The PDK used here is IHP SG13G2 with a modified .lib file: the timing, capacitance and power values were changed, while the .lef, .gds and wire RC files are unchanged. All results below are for the modified .lib, and differ from what the original PDK gives.

`src/rtl/bcd_pkg.sv`:
```
// Shared definitions for the debounced decimal-key to BCD encoder.
package bcd_pkg;
  localparam int NUM_KEYS = 10;
  localparam int BCD_W    = 4;

  typedef enum logic [1:0] {
    ST_IDLE,
    ST_DEBOUNCE,
    ST_EMIT,
    ST_WAIT_RELEASE
  } state_t;

  // OR of the indices of all set bits; exact for a one-hot input.
  function automatic logic [BCD_W-1:0] onehot_to_bcd(input logic [NUM_KEYS-1:0] oh);
    logic [BCD_W-1:0] idx;
    idx = '0;
    for (int k = 0; k < NUM_KEYS; k++)
      if (oh[k]) idx = idx | BCD_W'(k);
    return idx;
  endfunction
endpackage

```
`src/rtl/bcd_key_sync.sv`:
```
// Parameterized-width 2-flop synchronizer with synchronous active-low clear.
module bcd_key_sync #(
  parameter int W = 10
) (
  input  logic         clk,
  input  logic         rst_n,
  input  logic [W-1:0] i_d,
  output logic [W-1:0] o_q
);
  logic [W-1:0] r_meta;
  logic [W-1:0] r_sync;

  always_ff @(posedge clk) begin
    if (!rst_n) begin
      r_meta <= '0;
      r_sync <= '0;
    end else begin
      r_meta <= i_d;
      r_sync <= r_meta;
    end
  end

  assign o_q = r_sync;
endmodule

```
`src/rtl/bcd_key_encoder.sv`:
```
// Debounces ten one-hot key lines and offers one BCD digit per press on a
// valid/ready handshake; simultaneous presses raise a one-cycle error.
import bcd_pkg::*;

module bcd_key_encoder #(
  parameter int DEBOUNCE_CYCLES = 4
) (
  input  logic                clk,
  input  logic                rst_n,
  input  logic [NUM_KEYS-1:0] keys,
  output logic [BCD_W-1:0]    bcd_out,
  output logic                bcd_valid,
  input  logic                bcd_ready,
  output logic                multi_err,
  output logic                busy
);
  localparam logic [7:0] CNT_LAST = 8'(DEBOUNCE_CYCLES - 1);

  logic [NUM_KEYS-1:0] w_ks;
  state_t              r_state, w_state;
  logic [NUM_KEYS-1:0] r_cap, w_cap;
  logic [7:0]          r_cnt, w_cnt;
  logic [BCD_W-1:0]    r_bcd, w_bcd;
  logic                r_valid, w_valid;
  logic                r_err, w_err;
  logic                w_onehot;

  bcd_key_sync #(.W(NUM_KEYS)) u_sync (
    .clk   (clk),
    .rst_n (rst_n),
    .i_d   (keys),
    .o_q   (w_ks)
  );

  // r_cap is never zero while in DEBOUNCE, so this is a true one-hot test there.
  assign w_onehot = (r_cap & (r_cap - NUM_KEYS'(1))) == '0;

  always_ff @(posedge clk) begin
    if (!rst_n) begin
      r_state <= ST_IDLE;
      r_cap   <= '0;
      r_cnt   <= '0;
      r_bcd   <= '0;
      r_valid <= 1'b0;
      r_err   <= 1'b0;
    end else begin
      r_state <= w_state;
      r_cap   <= w_cap;
      r_cnt   <= w_cnt;
      r_bcd   <= w_bcd;
      r_valid <= w_valid;
      r_err   <= w_err;
    end
  end

  always_comb begin
    w_state = r_state;
    w_cap   = r_cap;
    w_cnt   = r_cnt;
    w_bcd   = r_bcd;
    w_valid = r_valid;
    w_err   = 1'b0;
    case (r_state)
      ST_IDLE: begin
        if (w_ks != '0) begin
          w_cap   = w_ks;
          w_cnt   = 8'd1;
          w_state = ST_DEBOUNCE;
        end
      end
      ST_DEBOUNCE: begin
        if (w_ks == '0) begin
          w_state = ST_IDLE;
        end else if (w_ks != r_cap) begin
          w_cap = w_ks;
          w_cnt = 8'd1;
        end else if (r_cnt == CNT_LAST) begin
          w_cnt = 8'd0;
          if (w_onehot) begin
            w_bcd   = onehot_to_bcd(r_cap);
            w_valid = 1'b1;
            w_state = ST_EMIT;
          end else begin
            w_err   = 1'b1;
            w_state = ST_WAIT_RELEASE;
          end
        end else begin
          w_cnt = r_cnt + 8'd1;
        end
      end
      ST_EMIT: begin
        if (bcd_ready) begin
          w_valid = 1'b0;
          w_cnt   = 8'd0;
          w_state = ST_WAIT_RELEASE;
        end
      end
      ST_WAIT_RELEASE: begin
        if (w_ks != '0)            w_cnt   = 8'd0;
        else if (r_cnt == CNT_LAST) w_state = ST_IDLE;
        else                        w_cnt   = r_cnt + 8'd1;
      end
      default: w_state = ST_IDLE;
    endcase
  end

  assign bcd_out   = r_bcd;
  assign bcd_valid = r_valid;
  assign multi_err = r_err;
  assign busy      = (r_state != ST_IDLE);
endmodule
```
`config.mk`:
```
export PLATFORM = ihp-sg13g2
export DESIGN_NAME = bcd_key_encoder
export DESIGN_NICKNAME = d
export VERILOG_FILES = /design/src/rtl/bcd_pkg.sv /design/src/rtl/bcd_key_sync.sv /design/src/rtl/bcd_key_encoder.sv
export SDC_FILE = /design/constraint.sdc
export NUM_CORES = 1
export LEC_CHECK = 0
export BUFFER_PORTS_ARGS = -buffer_cell sg13g2_buf_2
export CORE_MARGIN = 24
export CORE_UTILIZATION = 60
export CTS_BUF_LIST = sg13g2_buf_8
export DETAILED_ROUTE_END_ITERATION = 10
export GPL_TIMING_DRIVEN = 0
export LIB_FILES = /design/modified/sg13g2_stdcell_typ_1p20V_25C.lib
export MAX_ROUTING_LAYER = Metal4
export PLACE_DENSITY = 0.91
export SKIP_CTS_REPAIR_TIMING = 1
export SLEW_MARGIN = 30
export SYNTH_ARGS = -nofsm -noshare
export SYNTH_HDL_FRONTEND = slang
export SYNTH_SLANG_ARGS = --single-unit
export TNS_END_PERCENT = 10
```
`constraint.sdc`:
```
create_clock -name clk -period 2.95 [get_ports clk]
set_input_delay 0.295 -clock clk [delete_from_list [all_inputs] [get_ports clk]]
set_output_delay 0.295 -clock clk [all_outputs]
set_load 0.05 [all_outputs]
```
`ihp-sg13g2_excerpts/config.mk`:
```
# Excerpt of ihp-sg13g2/config.mk
# A value set with ?= is a default, which the design's own settings replace.
export DONT_USE_CELLS += \
sg13g2_lgcp_1 \
sg13g2_sighold \
sg13g2_slgcp_1 \
sg13g2_dfrbp_2
export MIN_ROUTING_LAYER    ?= Metal2
export MAX_ROUTING_LAYER    ?= Metal5
```
`ihp-sg13g2_excerpts/tech.lef`:
```
# Excerpt of ihp-sg13g2/lef/sg13g2_tech.lef
LAYER Metal2
  TYPE ROUTING ;
  DIRECTION VERTICAL ;
  PITCH 0.48 ;
  WIDTH 0.20 ;
END Metal2
LAYER Metal3
  TYPE ROUTING ;
  DIRECTION HORIZONTAL ;
  PITCH 0.42 ;
  WIDTH 0.20 ;
END Metal3
LAYER Metal4
  TYPE ROUTING ;
  DIRECTION VERTICAL ;
  PITCH 0.48 ;
  WIDTH 0.20 ;
END Metal4
LAYER Metal5
  TYPE ROUTING ;
  DIRECTION HORIZONTAL ;
  PITCH 0.42 ;
  WIDTH 0.20 ;
END Metal5
# Excerpt of ihp-sg13g2/lef/sg13g2_stdcell.lef
SITE CoreSite
  CLASS CORE ;
  SIZE 0.48 BY 3.78 ;
END CoreSite
```
`ihp-sg13g2_excerpts/setRC.tcl`:
```
# Excerpt of ihp-sg13g2/setRC.tcl
# Resistance in kohm and capacitance in pF, per um of wire. Final timing uses extracted values instead.
set_layer_rc -layer Metal2 -resistance 2.53519E-03 -capacitance 1.69121E-04
set_layer_rc -layer Metal3 -resistance 1.54329E-03 -capacitance 1.82832E-04
set_layer_rc -layer Metal4 -resistance 6.31424E-04 -capacitance 1.66454E-04
set_layer_rc -layer Metal5 -resistance 6.84051E-04 -capacitance 8.57431E-05
set_wire_rc -signal -resistance 2.07259E-03 -capacitance 1.73072E-04
set_wire_rc -clock -resistance 2.48603E-03 -capacitance 1.44812E-04
```
`ihp-sg13g2_excerpts/modified/cells.lib`:
```
/* modified .lib: these are not the original PDK's values */
/* Excerpt of the modified library that the flow read. Cells: for some kinds of gate, the type with
   the most instances after synthesis (run 1). Some cells of the worst setup path after synthesis
   (run 1) are included. Delay tables are given for some arcs of that path, cut to the rows and
   columns near its slews and loads. Where several tables fit an arc's edges, the slowest sets its
   delay; tables that set no delay on this path are left out. The other tables are samples, cut to
   their first index points. Everything else is left out. */
/* /design/modified/sg13g2_stdcell_typ_1p20V_25C.lib (modified) */
library (sg13g2_stdcell_typ_1p20V_25C) {
  delay_model : table_lookup;
  capacitive_load_unit (1,pf);
  leakage_power_unit : "1pW";
  time_unit : "1ns";
  voltage_unit : "1V";
  nom_voltage : 1.2;
  power_lut_template (POWER_7x7ds1) {
    variable_1 : input_transition_time;
    variable_2 : total_output_net_capacitance;
  }
  lu_table_template (TIMING_DELAY_7x7ds1) {
    variable_1 : input_net_transition;
    variable_2 : total_output_net_capacitance;
  }
  power_lut_template (passive_POWER_7x1ds1) {
    variable_1 : input_transition_time;
  }
  cell (sg13g2_a21oi_1) {
    area : 9.072;
    cell_leakage_power : 241.546;
    pin (Y) {
      direction : "output";
      function : "!((A1*A2)+B1)";
      max_capacitance : 0.3;
      timing () {
        related_pin : "A1";
        timing_sense : negative_unate;
        timing_type : combinational;
        cell_rise (TIMING_DELAY_7x7ds1) {
          index_1 ("0.0186, 0.0966");
          index_2 ("0.001, 0.0234, 0.039");
          values ( \
            "0.0567613, 0.216231, 0.325171", \
            "0.0879038, 0.255506, 0.364959" \
          );
        }
      }
    }
    pin (A1) {
      direction : "input";
      capacitance : 0.00277281;
    }
    pin (A2) {
      direction : "input";
      capacitance : 0.00280553;
    }
    pin (B1) {
      direction : "input";
      capacitance : 0.00264803;
    }
  }
  cell (sg13g2_and2_1) {
    area : 9.072;
    cell_leakage_power : 196.782;
    pin (X) {
      direction : "output";
      function : "(A*B)";
      max_capacitance : 0.3;
      internal_power () {
        related_pin : "B";
        rise_power (POWER_7x7ds1) {
          index_1 ("0.0186, 0.0966, 0.174");
          index_2 ("0.001, 0.0234");
          values ( \
            "0.00770789, 0.00810488", \
            "0.00746471, 0.00782009", \
            "0.00742041, 0.00771665" \
          );
        }
      }
    }
    pin (A) {
      direction : "input";
      capacitance : 0.00266969;
    }
    pin (B) {
      direction : "input";
      capacitance : 0.00266293;
    }
  }
  cell (sg13g2_and4_1) {
    area : 14.5152;
    pin (X) {
      direction : "output";
      function : "(A*B*C*D)";
      max_capacitance : 0.3;
      timing () {
        related_pin : "D";
        timing_sense : positive_unate;
        timing_type : combinational;
        cell_rise (TIMING_DELAY_7x7ds1) {
          index_1 ("0.0186, 0.0966");
          index_2 ("0.001, 0.0234");
          values ( \
            "0.156429, 0.249217", \
            "0.187733, 0.28095" \
          );
        }
      }
    }
    pin (A) {
      direction : "input";
      capacitance : 0.00248826;
    }
    pin (B) {
      direction : "input";
      capacitance : 0.00262058;
    }
    pin (C) {
      direction : "input";
      capacitance : 0.00261575;
    }
    pin (D) {
      direction : "input";
      capacitance : 0.00262411;
    }
  }
  cell (sg13g2_buf_1) {
    area : 7.2576;
    cell_leakage_power : 138.999;
    pin (X) {
      direction : "output";
      function : "A";
      max_capacitance : 0.3;
    }
    pin (A) {
      direction : "input";
      capacitance : 0.00199178;
    }
  }
  cell (sg13g2_buf_8) {
    area : 23.5872;
    pin (X) {
      direction : "output";
      function : "A";
      max_capacitance : 2.4;
      timing () {
        related_pin : "A";
        timing_sense : positive_unate;
        timing_type : combinational;
        cell_rise (TIMING_DELAY_7x7ds1) {
          index_1 ("0.0186, 0.0966");
          index_2 ("0.001, 0.1872, 0.312");
          values ( \
            "0.0463724, 0.10683, 0.14324", \
            "0.0777532, 0.139187, 0.175473" \
          );
        }
      }
    }
    pin (A) {
      direction : "input";
      capacitance : 0.00753789;
    }
  }
  cell (sg13g2_dfrbpq_1) {
    area : 48.9888;
    cell_leakage_power : 1128.24;
    pin (Q) {
      direction : "output";
      function : "IQ";
      max_capacitance : 0.3;
      timing () {
        related_pin : "CLK";
        timing_sense : non_unate;
        timing_type : rising_edge;
        cell_rise (TIMING_DELAY_7x7ds1) {
          index_1 ("0.0186, 0.0966");
          index_2 ("0.001, 0.0234");
          values ( \
            "0.148496, 0.210478", \
            "0.184189, 0.246717" \
          );
        }
      }
    }
    pin (CLK) {
      direction : "input";
      capacitance : 0.00288047;
      internal_power () {
        rise_power (passive_POWER_7x1ds1) {
          index_1 ("0.0186, 0.0966, 0.174");
          values ( \
            "0.00883744, 0.0085284, 0.00854952" \
          );
        }
      }
    }
    pin (D) {
      direction : "input";
      capacitance : 0.0014764;
    }
    pin (RESET_B) {
      direction : "input";
      capacitance : 0.00529013;
    }
    ff (IQ,IQN) {
      clear : "RESET_B'";
      clocked_on : "CLK";
      next_state : "D";
    }
  }
  cell (sg13g2_inv_1) {
    area : 5.4432;
    cell_leakage_power : 71.1936;
    pin (Y) {
      direction : "output";
      function : "!(A)";
      max_capacitance : 0.3;
      timing () {
        related_pin : "A";
        timing_sense : negative_unate;
        timing_type : combinational;
        cell_rise (TIMING_DELAY_7x7ds1) {
          index_1 ("0.0186, 0.0966");
          index_2 ("0.001, 0.0234, 0.039");
          values ( \
            "0.0168631, 0.0696155, 0.105072", \
            "0.0326634, 0.104451, 0.14132" \
          );
        }
      }
    }
    pin (A) {
      direction : "input";
      capacitance : 0.00263805;
    }
  }
  cell (sg13g2_mux2_1) {
    area : 18.144;
    cell_leakage_power : 564.116;
    pin (X) {
      direction : "output";
      function : "(!S*A0)+(S*A1)";
      max_capacitance : 0.3;
      timing () {
        related_pin : "A0";
        timing_sense : positive_unate;
        timing_type : combinational;
        cell_rise (TIMING_DELAY_7x7ds1) {
          index_1 ("0.0186, 0.0966");
          index_2 ("0.001, 0.0234");
          values ( \
            "0.0668757, 0.126655", \
            "0.0969375, 0.156998" \
          );
        }
      }
    }
    pin (A0) {
      direction : "input";
      capacitance : 0.0030308;
    }
    pin (A1) {
      direction : "input";
      capacitance : 0.00314422;
    }
    pin (S) {
      direction : "input";
      capacitance : 0.00550484;
    }
  }
  cell (sg13g2_nand2_1) {
    area : 7.2576;
    cell_leakage_power : 168.178;
    pin (Y) {
      direction : "output";
      function : "!(A*B)";
      max_capacitance : 0.3;
    }
    pin (A) {
      direction : "input";
      capacitance : 0.00239532;
    }
    pin (B) {
      direction : "input";
      capacitance : 0.00247184;
    }
  }
  cell (sg13g2_nand4_1) {
    area : 10.8864;
    pin (Y) {
      direction : "output";
      function : "!(A*B*C*D)";
      max_capacitance : 0.3;
      timing () {
        related_pin : "D";
        timing_sense : negative_unate;
        timing_type : combinational;
        cell_fall (TIMING_DELAY_7x7ds1) {
          index_1 ("0.0186, 0.0966");
          index_2 ("0.001, 0.0234, 0.039");
          values ( \
            "0.0705129, 0.221756, 0.325923", \
            "0.0924749, 0.246487, 0.350961" \
          );
        }
      }
    }
    pin (A) {
      direction : "input";
      capacitance : 0.00238295;
    }
    pin (B) {
      direction : "input";
      capacitance : 0.00249858;
    }
    pin (C) {
      direction : "input";
      capacitance : 0.00251413;
    }
    pin (D) {
      direction : "input";
      capacitance : 0.00248945;
    }
  }
  cell (sg13g2_nor2_1) {
    area : 7.2576;
    cell_leakage_power : 128.531;
    pin (Y) {
      direction : "output";
      function : "!(A+B)";
      max_capacitance : 0.3;
    }
    pin (A) {
      direction : "input";
      capacitance : 0.00255417;
    }
    pin (B) {
      direction : "input";
      capacitance : 0.00245201;
    }
  }
  cell (sg13g2_nor3_2) {
    area : 16.3296;
    pin (Y) {
      direction : "output";
      function : "!(A+B+C)";
      max_capacitance : 0.6;
      timing () {
        related_pin : "C";
        timing_sense : negative_unate;
        timing_type : combinational;
        cell_fall (TIMING_DELAY_7x7ds1) {
          index_1 ("0.0186, 0.0966");
          index_2 ("0.001, 0.0468");
          values ( \
            "0.0258606, 0.0885458", \
            "0.0512008, 0.143324" \
          );
        }
      }
    }
    pin (A) {
      direction : "input";
      capacitance : 0.00483814;
    }
    pin (B) {
      direction : "input";
      capacitance : 0.00483151;
    }
    pin (C) {
      direction : "input";
      capacitance : 0.00468035;
    }
  }
  cell (sg13g2_o21ai_1) {
    area : 9.072;
    cell_leakage_power : 259.612;
    pin (Y) {
      direction : "output";
      function : "!((A1+A2)*B1)";
      max_capacitance : 0.3;
      timing () {
        related_pin : "A1";
        timing_sense : negative_unate;
        timing_type : combinational;
        cell_rise (TIMING_DELAY_7x7ds1) {
          index_1 ("0.0186, 0.0966");
          index_2 ("0.001, 0.0234, 0.039");
          values ( \
            "0.0614942, 0.205737, 0.304505", \
            "0.0877204, 0.235549, 0.334578" \
          );
        }
      }
    }
    pin (A1) {
      direction : "input";
      capacitance : 0.00330412;
    }
    pin (A2) {
      direction : "input";
      capacitance : 0.00327379;
    }
    pin (B1) {
      direction : "input";
      capacitance : 0.00314544;
    }
  }
  cell (sg13g2_or2_2) {
    area : 10.8864;
    cell_leakage_power : 285.802;
    pin (X) {
      direction : "output";
      function : "(A+B)";
      max_capacitance : 0.6;
      timing () {
        related_pin : "A";
        timing_sense : positive_unate;
        timing_type : combinational;
        cell_rise (TIMING_DELAY_7x7ds1) {
          index_1 ("0.0186, 0.0966, 0.174");
          index_2 ("0.001, 0.0468, 0.078");
          values ( \
            "0.0632485, 0.131278, 0.172749", \
            "0.102716, 0.171475, 0.21293", \
            "0.129677, 0.200472, 0.241859" \
          );
        }
      }
    }
    pin (A) {
      direction : "input";
      capacitance : 0.00233329;
    }
    pin (B) {
      direction : "input";
      capacitance : 0.00216945;
    }
  }
  cell (sg13g2_tiehi) {
    area : 7.2576;
    cell_leakage_power : 105.1;
    pin (L_HI) {
      direction : "output";
      function : "1";
    }
  }
  cell (sg13g2_xnor2_1) {
    area : 14.5152;
    cell_leakage_power : 282.412;
    pin (Y) {
      direction : "output";
      function : "!(A^B)";
      max_capacitance : 0.3;
      timing () {
        related_pin : "A";
        timing_sense : positive_unate;
        timing_type : combinational;
        when : "B";
        cell_rise (TIMING_DELAY_7x7ds1) {
          index_1 ("0.0186, 0.0966");
          index_2 ("0.001, 0.0234");
          values ( \
            "0.0918852, 0.177538", \
            "0.130927, 0.21782" \
          );
        }
      }
      internal_power () {
        related_pin : "B";
        rise_power (POWER_7x7ds1) {
          index_1 ("0.0186, 0.0966");
          index_2 ("0.001, 0.0234");
          values ( \
            "0.00660237, 0.00657493", \
            "0.0063225, 0.00645335" \
          );
        }
      }
    }
    pin (A) {
      direction : "input";
      capacitance : 0.00646506;
    }
    pin (B) {
      direction : "input";
      capacitance : 0.00585156;
    }
  }
}
```
The following results are with the modified .lib, not the original.
# The excerpt's cells in the synthesized netlist (run 1)
# synth_cells_by_type
lib_cell	n	total_area_um2
dfrbpq_1	46	2253.5
and2_1	41	372.0
xnor2_1	17	246.8
nor2_1	14	101.6
mux2_1	11	199.6
nand2_1	11	79.8
a21oi_1	10	90.7
o21ai_1	6	54.4
buf_1	6	43.5
inv_1	6	32.7
nor3_2	5	81.6
nand4_1	5	54.4
and4_1	3	43.5
buf_8	2	47.2
or2_2	1	10.9
tiehi	1	7.3
other types (14)	35	420.9
total	220	4140.4

# Cell delays on the worst setup path before layout (run 1)
# OpenSTA, ideal clock, no wires.
# synth_path_start
path_kind	reg2reg
launch_clk_at_ns	0.0000
# synth_arcs
lib_cell	arc	edges	in_slew_ns	output_load_pF	arc_delay_ns	t_out_ns
dfrbpq_1	CLK to Q	rise to rise	0.0000	0.0222	0.1985	0.1985
xnor2_1	A to Y	rise to rise	0.0936	0.0026	0.1356	0.3341
nand4_1	D to Y	rise to fall	0.0735	0.0097	0.1455	0.4797
nor4_2	A to Y	fall to rise	0.1245	0.0072	0.2122	0.6919
and2_1	B to X	rise to rise	0.1501	0.0077	0.1538	0.8457
buf_8	A to X	rise to rise	0.0528	0.0275	0.0688	0.9145
and4_1	D to X	rise to rise	0.0238	0.0048	0.1744	1.0889
nor3_2	C to Y	rise to fall	0.0530	0.0015	0.0378	1.1267
# synth_path_end
t_arrival_ns	1.1267
required_ns	2.8316
path_slack_ns	1.7050

The following results are with the modified .lib, not the original.
==> results of run 1 <==
==> through the flow <==
step | setup slack (ns) | util [%] | power (mW)
floorplan | 1.705 | - | 0.7907
global placement | 1.525 | 70.25 | 0.8091
detailed placement | 1.357 | 71.02 | 0.8146
CTS | 1.342 | 74.40 | 1.150
global route | 1.192 | 74.40 | 1.195
finish | 1.331 | 74.40 | 1.145
==> cells in the final DEF, fill, tap and decap left out <==
cell,count
sg13g2_and2_1,41
sg13g2_buf_4,1
sg13g2_nand2_1,11
sg13g2_or2_1,1
sg13g2_nand2b_1,2
sg13g2_inv_1,8
sg13g2_and3_1,3
sg13g2_mux2_2,1
sg13g2_dfrbpq_1,46
sg13g2_nand3_1,6
sg13g2_o21ai_1,6
sg13g2_a21oi_1,10
sg13g2_a21o_1,1
sg13g2_a22oi_1,2
sg13g2_buf_1,13
sg13g2_nor2b_1,4
sg13g2_nor2_1,14
sg13g2_mux2_1,11
sg13g2_nor4_1,4
sg13g2_tiehi,46
sg13g2_or2_2,1
sg13g2_nor3_1,3
sg13g2_nor4_2,4
sg13g2_nand4_1,5
sg13g2_xnor2_1,17
sg13g2_buf_2,19
sg13g2_a221oi_1,2
sg13g2_buf_8,11
sg13g2_nor3_2,5
sg13g2_and4_1,3
==> power by group through the flow <==
| stage | combinational [mW] | clock (mW) | sequential [mW] |
|---|---|---|---|
| after global routing | 0.114 | 0.368 | 0.713 |
| after CTS | 0.101 | 0.339 | 0.711 |
| after global placement | 0.0947 | 0 | 0.714 |
| after detailed placement | 0.0993 | 0 | 0.715 |
| after floorplan | 0.0792 | 0 | 0.711 |
| final | 0.102 | 0.332 | 0.711 |
==> cells in the mapped netlist <==
cell type        number
sg13g2_dfrbpq_1      46
sg13g2_and2_1        41
sg13g2_xnor2_1       17
sg13g2_nor2_1        14
sg13g2_mux2_1        11
sg13g2_nand2_1       11
sg13g2_a21oi_1       10
sg13g2_buf_1          6
sg13g2_inv_1          6
sg13g2_nand3_1        6
sg13g2_o21ai_1        6
sg13g2_nand4_1        5
sg13g2_nor3_2         5
sg13g2_nor2b_1        4
sg13g2_nor4_1         4
sg13g2_nor4_2         4
sg13g2_and3_1         3
sg13g2_and4_1         3
sg13g2_nor3_1         3
sg13g2_a221oi_1       2
sg13g2_a22oi_1        2
sg13g2_buf_8          2
sg13g2_nand2b_1       2
sg13g2_a21o_1         1
sg13g2_buf_2          1
sg13g2_buf_4          1
sg13g2_mux2_2         1
sg13g2_or2_1          1
sg13g2_or2_2          1
sg13g2_tiehi          1
==> metal layers <==
| metal | GRT usage (%) | vias to the layer above |
|---|---|---|
| Metal1 | - | 898 |
| Metal2 | 14.17 | 647 |
| Metal3 | 7.386 | 27 |
| Metal4 | 0 | 0 |
| Metal5 | - | - |
==> registers in the layout (all words and copies together), names as in the netlist <==
name           cells
bcd_valid          1
u_sync.r_meta     10
r_cnt              8
multi_err          1
u_sync.o_q        10
r_cap             10
bcd_out            4
r_state            2
==> final cells by class <==
cell class / instances / area [sq um]
plain buffers: 10 / 114.3
flip-flops and latches: 46 / 2253
tie cells: 46 / 333.8
fillers: 283 / 1687
inverters: 6 / 32.66
clock buffers: 9 / 212.3
multi-input cells: 157 / 1733
repair buffers: 25 / 214.1
clock inverters: 2 / 10.89
==> worst max-delay path, delay by kind of cell (launching register included) <==
| family | cells | cell delay (ns) |
|---|---|---|
| simple gates | 4 | 0.67 |
| buf+inv | 2 | 0.25 |
| flops | 1 | 0.24 |
| mux | 1 | 0.19 |
| xor+xnor | 1 | 0.15 |
==> cells by family (layout without fill, tap and decap cells) <==
kind of cell              after synthesis  count (layout)  share of synthesized area (%)
AOI/OAI and AO/OA                      21              21                          5.038
and+or+nand+nor                       107             107                          25.55
muxes                                  12              12                          5.302
xor gates and xnor gates               17              17                          5.960
DFF                                    46              46                          54.43
other                                   1              46                         0.1753
buffers and inverters                  16              52                          3.550
==> worst min-delay path by stage <==
stage / startpoint / to / slack [ns] / depth (start not counted)
finish: u_sync.r_meta[5] / u_sync.o_q[5] / 0.25 / 1
global route: u_sync.r_meta[5] / u_sync.o_q[5] / 0.26 / 1
CTS: u_sync.r_meta[2] / u_sync.o_q[2] / 0.26 / 1
detailed placement: u_sync.r_meta[7] / u_sync.o_q[7] / 0.25 / 1
global placement: u_sync.r_meta[6] / u_sync.o_q[6] / 0.25 / 1
floorplan: u_sync.r_meta[0] / u_sync.o_q[0] / 0.25 / 1
==> impl_summary.log, run 1 <==
INFO  metric run_status = finished, final reports clean
INFO  metric synthCells = 220
INFO  metric die-area = 17180 sq um
INFO  metric final.hold.worst_slack = 0.2547 ns
INFO  metric worstSkewPairLatency = 0.14 ns
INFO  metric placed_cells = 290
INFO  metric crit_path_top_delay_cell = sg13g2_nor4_2
INFO  metric syn_avg_cell_area = 18.82 sq um
INFO  metric r2r_cells = 8
INFO  metric cts.path.max_buffers = 2
INFO  metric worstPathRequired = 2.97 ns
INFO  metric synth_area_leaders = sg13g2_dfrbpq_1, sg13g2_and2_1, sg13g2_xnor2_1
INFO  metric share_comb_of_total_power = 8.9%
INFO  metric gpl.final_weighted_congestion = 0.5821
INFO  metric initial_utilization = 62.81%
INFO  metric synth-seq-cells = 46
INFO  metric worstReg2RegEnd = r_cap[3]
INFO  metric cp_max_fo = 8
INFO  metric largest_net_degree_at_the_start_of_global_routing = 9
INFO  metric reg2reg_from = r_cap[6]
INFO  metric fmax = 617.7 MHz
INFO  metric clockPowerShare = 29.0%
INFO  metric drt-wirelength-per-cell = 19.88 um
INFO  metric tritoncts = built
INFO  metric yosys.area.top_type_share = 54.43%
INFO  metric global_route_wire_length_before_repair = 10010 um
INFO  metric wl = 5983 um
INFO  metric grt.overflow.total = 0
INFO  metric routed.top_layer = Metal4
INFO  metric first_global_vias = 1662
INFO  metric worstPathCellList = xnor2_1 > nand4_1 > nor4_2 > nand2b_1 > buf_8 > buf_1 > mux2_1 > and2_1
INFO  metric net_count_final = 314
INFO  metric core = 6592 sq um
INFO  metric via_density = 5.223
INFO  metric stdcell_count = 301
INFO  metric yosysTopAreaCell = sg13g2_dfrbpq_1
INFO  metric switching_share = 18.54%
INFO  metric sequential_fraction_of_design_power = 62.1%
INFO  metric n_diodes = 0
INFO  metric vdd_drop_max = 2.413 mV
INFO  metric finalClockSkew = 0.005306 ns
INFO  metric yosysSeqAreaShare = 54.43%
INFO  metric final_max_slew_viol_count = 0
INFO  metric detail_route.drc_violations = 0
INFO  metric worst-endpoint-arrival = 1.64 ns
INFO  metric number_of_antenna_violations_at_the_first_check_in_global_routing = 0
INFO  metric post-dp-hpwl = 4516 um
INFO  metric unique_masters_post_synth = 30
INFO  metric post_synth_instance_area = 4140 sq um
INFO  metric number_of_buffers_created_by_cts = 9
INFO  metric p_switching = 0.2122 mW
INFO  metric post_route_cells_drive_above_1_share = 13.95%
INFO  metric route.layer.metal2.wl = 3479 um
INFO  metric timing.final.crit_share = 54.88%
INFO  metric startpoint_type_of_the_worst_setup_path = register
INFO  metric vertical_die_dimension = 131.1 um
INFO  metric end_kind = register
INFO  metric final-hold-violation-count = 0
INFO  metric clock_sink_count = 46
INFO  metric worstSetupStartpoint = r_cap[6]
INFO  metric power.static_leakage = 243.1 nW
INFO  metric power_density = 233.4 nW/um^2
INFO  metric worst-slew-pin-transition = 0.2447 ns
INFO  metric first_pass_iters = 4
INFO  metric io_pins = 20
INFO  metric routed-via-count = 1572
INFO  metric worst_setup_path_endpoint = r_cap[3]
INFO  metric cts.clk_slew.worst_paths = 0.02 ns
INFO  metric rsz_0062_raised_after_global_routing = no
INFO  metric number_of_well_tap_cells_placed = 0
INFO  metric reg2reg_setup_slack = 1.33 ns
INFO  metric crit_type = register to register
INFO  metric postLayoutCellArea = 4904 sq um
INFO  metric max_stage_delay = 0.26 ns
INFO  metric worstHoldPathType = register to register
INFO  metric std_cell_rows = 21
INFO  metric finalWorstPathRequiredPeriod = 1.619 ns
INFO  metric track_usage = 7.204%
INFO  metric max-cap-violations = 0
INFO  metric htree_num_levels = 3
INFO  metric slew-limit-headroom = 90.24%
INFO  metric die-width = 131.1 um
INFO  metric drv_fanout = 0
INFO  metric ant_nets = 0
INFO  metric wl_metal3 = 2366 um
INFO  metric first_iter_violations = 86
INFO  metric wl_metal4 = 137 um
INFO  metric internal_power = 0.9322 mW
INFO  metric finalSetupTns = 0 ns
INFO  metric place_area = 4681 sq um
INFO  metric areaGrowthSynthToFinish = 18.45%
INFO  metric root_buffer = sg13g2_buf_8
INFO  metric port_buffers = 18
INFO  metric setup_violations_final = 0
INFO  metric yosysWarnings = 1
Note: power is estimated with default switching activity, not from simulation.
==> run 2, diff against run 1 <==
- clock period: 2.95 -> 1.6 ns (I/O delays scaled with it)
The following results are with the modified .lib, not the original.
==> run 2 against run 1 <==
  * Register-to-register slack worse by 1.2 ns
  * Design area up 0.63%
  * Sequential power grew 84%
  * Highest routed layer unchanged
  * Via count up 0.45%
  * Utilization rose by 0.47 points
  * Non-clock buffer count up 2
  * Largest cell class unchanged
  * Global-route usage is the same
  * Combinational power increased by 86%
  * Largest power group unchanged
==> impl_summary.log, run 2 (synthesis results as in run 1) <==
INFO  metric run_status = finished, final reports clean
INFO  metric r2r_cells = 8 (unchanged)
INFO  metric tritoncts = built
INFO  metric hold_end = u_sync.r_meta[5]
INFO  metric switching_share = 18.52% (-0.021 points)
INFO  metric final-hold-violation-count = 0 (unchanged)
INFO  metric die-width = 131.1 um (unchanged)
INFO  metric rsz_0062_raised_after_global_routing = yes
INFO  metric initial_utilization = 62.81% (unchanged)
INFO  metric share_comb_of_total_power = 9.0% (about the same)
INFO  metric core = 6592 sq um (unchanged)
INFO  metric cts.path.max_buffers = 2 (unchanged)
INFO  metric setup_violations_final = 0 (unchanged)
INFO  metric global_route_wire_length_before_repair = 10010 um (unchanged)
INFO  metric worst-endpoint-arrival = 1.52 ns (-0.12 ns)
INFO  metric net_count_final = 316 (+0.64%)
INFO  metric n_diodes = 0 (unchanged)
INFO  metric final_max_slew_viol_count = 0 (unchanged)
INFO  metric grt.overflow.total = 0 (unchanged)
INFO  metric report.power.total = 2.112 mW (+85%)
INFO  metric slew-limit-headroom = 90.73% (+0.49 points)
INFO  metric gr-usage-metal4 = 0% (unchanged)
INFO  metric cts.clk_slew.worst_paths = 0.02 ns (about the same)
INFO  metric worstHoldPathType = input pin to register
INFO  metric power_density = 428.0 nW/um^2 (+83%)
INFO  metric vertical_die_dimension = 131.1 um (unchanged)
INFO  metric first_iter_violations = 94 (+9.3%)
INFO  metric grt.busiest_layer = Metal2
INFO  metric clock_sink_count = 46 (unchanged)
INFO  metric number_of_well_tap_cells_placed = 0 (unchanged)
INFO  metric cp_max_fo = 8 (unchanged)
INFO  metric via_density = 5.211 (-0.22%)
INFO  metric startpoint_type_of_the_worst_setup_path = register
INFO  metric largest_net_degree_at_the_start_of_global_routing = 9 (unchanged)
INFO  metric worstReg2RegEnd = bcd_out[2]
INFO  metric vdd_drop_max = 4.448 mV (+84%)
INFO  metric areaGrowthSynthToFinish = 19.19%
INFO  metric drv_fanout = 0 (unchanged)
INFO  metric timing.final.crit_share = 93.78% (+39 points)
INFO  metric timing.hold.worst.start = keys[5]
INFO  metric end_kind = register
INFO  metric fmax = 666.4 MHz (+7.9%)
INFO  metric reg2reg_setup_slack = 0.1 ns (-1.23 ns)
INFO  metric reg2reg_from = r_cap[9]
INFO  metric die-area = 17180 sq um (unchanged)
INFO  metric finalClockSkew = 0.005277 ns (-0.00002890 ns)
INFO  metric port_buffers = 18 (unchanged)
INFO  metric drt-wirelength-per-cell = 19.86 um (about the same)
INFO  metric post_route_cells_drive_above_1_share = 15.18% (+1.2 points)
INFO  metric number_of_antenna_violations_at_the_first_check_in_global_routing = 0 (unchanged)
INFO  metric ant_nets = 0 (unchanged)
INFO  metric htree_num_levels = 3 (unchanged)
INFO  metric sequential_fraction_of_design_power = 62.1% (about the same)
INFO  metric finalWorstPathRequiredPeriod = 1.500 ns (-0.1185 ns)
INFO  metric groute.layer.metal2.usage = 14.17% (unchanged)
INFO  metric power.static_leakage = 241.2 nW (-0.78%)
INFO  metric first_global_vias = 1662 (unchanged)
INFO  metric io_pins = 20 (unchanged)
INFO  metric p_switching = 0.3911 mW (+84%)
INFO  metric mostFrequentLayoutCell = sg13g2_tiehi
INFO  metric worst-slew-pin-transition = 0.2324 ns (-0.01234 ns)
INFO  metric post-dp-hpwl = 4516 um (unchanged)
INFO  metric detail_route.drc_violations = 0 (unchanged)
INFO  metric place_area = 4681 sq um (unchanged)
INFO  metric max-cap-violations = 0 (unchanged)
INFO  metric internal_power = 1.721 mW (+85%)
INFO  metric crit_type = register to register
INFO  metric number_of_buffers_created_by_cts = 9 (unchanged)
INFO  metric track_usage = 7.204% (unchanged)
INFO  metric std_cell_rows = 21 (unchanged)
INFO  metric grt_use_metal3 = 7.386% (unchanged)
INFO  metric first_pass_iters = 4 (unchanged)
INFO  metric clockPowerShare = 28.9% (about the same)
INFO  metric worstHoldPathCells = 2 (+1)
INFO  metric wl = 6017 um (+0.57%)
INFO  metric worstPathRequired = 1.62 ns (-1.35 ns)
INFO  metric routed-via-count = 1579 (+0.45%)
INFO  metric worstSkewPairLatency = 0.14 ns (about the same)
INFO  metric gpl.final_weighted_congestion = 0.5821 (unchanged)
INFO  metric postLayoutCellArea = 4935 sq um (+0.63%)
INFO  metric root_buffer = sg13g2_buf_8
INFO  metric mostFrequentLayoutCells = sg13g2_tiehi, sg13g2_dfrbpq_1, sg13g2_and2_1
run 2: power by group through the flow:
stage | logic [mW] | clock network, mW | registers, mW
3_3_place_gp | 0.175 | 0 | 1.32
4_1_cts | 0.186 | 0.625 | 1.31
6_report | 0.190 | 0.611 | 1.31
3_5_place_dp | 0.183 | 0 | 1.32
2_1_floorplan | 0.146 | 0 | 1.31
5_1_grt | 0.212 | 0.678 | 1.32
run 2: metrics by stage:
| stage | TNS (ns) | worst slack [ns] | util, % | std cells | hold WS [ns] |
|---|---|---|---|---|---|
| after CTS | -0.01122 | -0.007764 | 74.40 | 301 | 0.1628 |
| after global placement | 0 | 0.1749 | 70.25 | 283 | 0.2487 |
| after global routing | -0.007154 | -0.005186 | 74.87 | 303 | 0.1540 |
| after detailed placement | 0 | 0.006987 | 71.02 | 290 | 0.2495 |
| after floorplan | 0 | 0.3550 | - | 265 | 0.2480 |
| final | 0 | 0.09950 | 74.87 | 303 | 0.1736 |
run 2: how the worst max path moves through the flow:
stage	startpoint	endpoint
6_report	r_cap[9]	bcd_out[2]
5_1_grt	r_cap[0]	bcd_out[3]
4_1_cts	r_cap[6]	r_cap[3]
3_5_place_dp	r_cap[6]	r_cap[0]
3_3_place_gp	r_cap[6]	r_cnt[5]
2_1_floorplan	r_cap[6]	bcd_out[2]
run 2: final cells by class:
cell class                 instances  area [sq um]
buffer                            10         114.3
clock inverter                     2         10.89
sequential                        46          2257
fill                             279          1657
inverter                           6         32.66
clock buffer                       9         212.3
tie                               46         333.8
timing repair buffer              27         230.4
multi-input combinational        157          1744
run 2: worst max-delay path, cell delays in order (launching register included):
cell	delay, ns
sg13g2_dfrbpq_1	0.23
sg13g2_xnor2_1	0.15
sg13g2_nand4_1	0.18
sg13g2_nor4_2	0.22
sg13g2_and2_1	0.16
sg13g2_buf_8	0.07
sg13g2_buf_1	0.12
sg13g2_and4_1	0.21
sg13g2_nor3_2	0.04
run 2: routing by layer:
layer / vias up / wire [um]
Metal1: 903 / -
Metal2: 649 / 3522
Metal3: 27 / 2347
Metal4: 0 / 147
Metal5: - / 0
==> run 3, diff against run 2 <==
- CORE_MARGIN: 24 -> 17
The following results are with the modified .lib, not the original.
==> run 3 against run 2 <==
  * Sequential power about the same
  * Largest cell class unchanged
  * Critical path type unchanged
  * Register-to-register slack about the same
  * Design area grew 0.51%
==> impl_summary.log, run 3 (synthesis results as in run 1) <==
INFO  metric slew-limit-headroom = 91.41% (+0.68 points)
INFO  metric global_route_wire_length_before_repair = 10040 um (+0.28%)
INFO  metric post_route_cells_drive_above_1_share = 16.01% (+0.83 points)
INFO  metric postLayoutCellArea = 4961 sq um (+0.51%)
INFO  metric areaGrowthSynthToFinish = 19.81%
INFO  metric first_pass_iters = 4 (unchanged)
INFO  metric power.static_leakage = 237.6 nW (-1.5%)
INFO  metric die-width = 117.1 um (-11%)
INFO  metric number_of_buffers_created_by_cts = 9 (unchanged)
INFO  metric gpl.final_weighted_congestion = 0.5846 (+0.43%)
INFO  metric cts.path.max_buffers = 2 (unchanged)
INFO  metric crit_type = register to register
INFO  metric drt-wirelength-per-cell = 19.93 um (+0.39%)
INFO  metric first_global_vias = 1660 (-0.12%)
INFO  metric worst-slew-pin-transition = 0.2154 ns (-0.01699 ns)
INFO  metric end_kind = register
INFO  metric net_count_final = 319 (+0.95%)
INFO  metric number_of_well_tap_cells_placed = 0 (unchanged)
INFO  metric largest_net_degree_at_the_start_of_global_routing = 9 (unchanged)
INFO  metric startpoint_type_of_the_worst_setup_path = register
INFO  metric worstHoldPathType = input pin to register
INFO  metric vdd_drop_max = 3.745 mV (-16%)
INFO  metric core = 6554 sq um (-0.58%)
INFO  metric run_status = finished, final reports clean
INFO  metric clock_sink_count = 46 (unchanged)
INFO  metric n_diodes = 0 (unchanged)
INFO  metric report.power.total = 2.127 mW (+0.72%)
INFO  metric finalClockSkew = 0.005384 ns (+0.0001070 ns)
INFO  metric mostFrequentLayoutCell = sg13g2_tiehi
INFO  metric ant_nets = 0 (unchanged)
INFO  metric final-hold-violation-count = 0 (unchanged)
INFO  metric std_cell_rows = 21 (unchanged)
INFO  metric worstSkewPairLatency = 0.14 ns (about the same)
INFO  metric via_density = 5.418 (+4.0%)
INFO  metric detail_route.drc_violations = 0 (unchanged)
INFO  metric drv_fanout = 0 (unchanged)
INFO  metric worstPathRequired = 1.62 ns (about the same)
INFO  metric first_iter_violations = 104 (+11%)
INFO  metric number_of_antenna_violations_at_the_first_check_in_global_routing = 0 (unchanged)
INFO  metric vertical_die_dimension = 117.1 um (-11%)
INFO  metric grt.overflow.total = 0 (unchanged)
INFO  metric wl = 6100 um (+1.4%)
INFO  metric post-dp-hpwl = 4601 um (+1.9%)
INFO  metric finalWorstPathRequiredPeriod = 1.513 ns (+0.01210 ns)
INFO  metric tritoncts = built
INFO  metric place_area = 4681 sq um (unchanged)
INFO  metric fmax = 661.1 MHz (-0.80%)
INFO  metric fin_ws = 0.08740 ns (-0.01210 ns)
INFO  metric worst-endpoint-arrival = 1.53 ns (about the same)
INFO  metric cts.clk_slew.worst_paths = 0.02 ns (about the same)
INFO  metric reg2reg_setup_slack = 0.09 ns (about the same)
INFO  metric routed-via-count = 1658 (+5.0%)
INFO  metric mostFrequentLayoutCells = sg13g2_tiehi, sg13g2_dfrbpq_1, sg13g2_and2_1
INFO  metric htree_num_levels = 3 (unchanged)
INFO  metric power_density = 428.9 nW/um^2 (+0.21%)
INFO  metric port_buffers = 18 (unchanged)
INFO  metric pre_cts_slack = 0.01905 ns (+0.01206 ns)
INFO  metric final_max_slew_viol_count = 0 (unchanged)
INFO  metric setup_violations_final = 0 (unchanged)
INFO  metric cp_max_fo = 8 (unchanged)
INFO  metric timing.final.crit_share = 94.54% (+0.76 points)
INFO  metric track_usage = 9.288% (+2.1 points)
INFO  metric initial_utilization = 63.18% (+0.37 points)
INFO  metric io_pins = 20 (unchanged)
INFO  metric max-cap-violations = 0 (unchanged)
INFO  metric die-area = 13710 sq um (-20%)
INFO  metric root_buffer = sg13g2_buf_8
==> run 3: changes by cell type in the layout (fill, tap and decap cells not counted), sizes merged <==
| cell | change |
|---|---|
| buf | +3 |
==> run 3: final timing paths <==
path	start	to	cells after the start
setup / recovery	r_cap[1]	bcd_out[2]	9
hold / removal	keys[9]	u_sync.r_meta[9]	2
setup reg to reg	r_cap[1]	bcd_out[2]	9
hold reg to reg	u_sync.r_meta[8]	u_sync.o_q[8]	1
==> run 3: worst max-delay path: stages (launching register included) <==
cell and delay (ns):
sg13g2_dfrbpq_1 0.23, sg13g2_xnor2_1 0.16, sg13g2_nand4_1 0.13, sg13g2_buf_2 0.10
sg13g2_nor4_2 0.21, sg13g2_and2_1 0.16, sg13g2_buf_8 0.06, sg13g2_buf_2 0.09
sg13g2_and4_1 0.20, sg13g2_nor3_2 0.04
==> run 3: where the power goes <==
group | internal (mW) | switching [mW]
registers | 1.28 | 0.0261
clock network | 0.346 | 0.274
logic | 0.0932 | 0.103
==> run 3: through the flow <==
step	util (%)	std cells	hold slack [ns]	TNS, ns
2_1_floorplan	-	265	0.2480	0
3_3_place_gp	70.65	283	0.2491	0
3_5_place_dp	71.43	290	0.2511	0
4_1_cts	74.83	301	0.1661	0
5_1_grt	75.69	306	0.1636	-0.01914
6_report	75.69	306	0.1744	0
==> run 3: final cells by class <==
cell class | count | area (sq um)
Buffer | 10 | 114.3
Clock buffer | 9 | 212.3
Clock inverter | 2 | 10.89
Fill cell | 263 | 1593
Inverter | 6 | 32.66
Multi-Input combinational cell | 157 | 1744
Sequential cell | 46 | 2255
Tie cell | 46 | 333.8
Timing Repair Buffer | 30 | 257.6
==> run 3: layer usage <==
| layer | vias to the layer above | wire length, um | global-route usage [%] |
|---|---|---|---|
| Metal5 | - | 0 | - |
| Metal1 | 909 | - | - |
| Metal3 | 43 | 2273 | 8.653 |
| Metal4 | 0 | 261 | 0.03463 |
| Metal2 | 706 | 3565 | 19.39 |
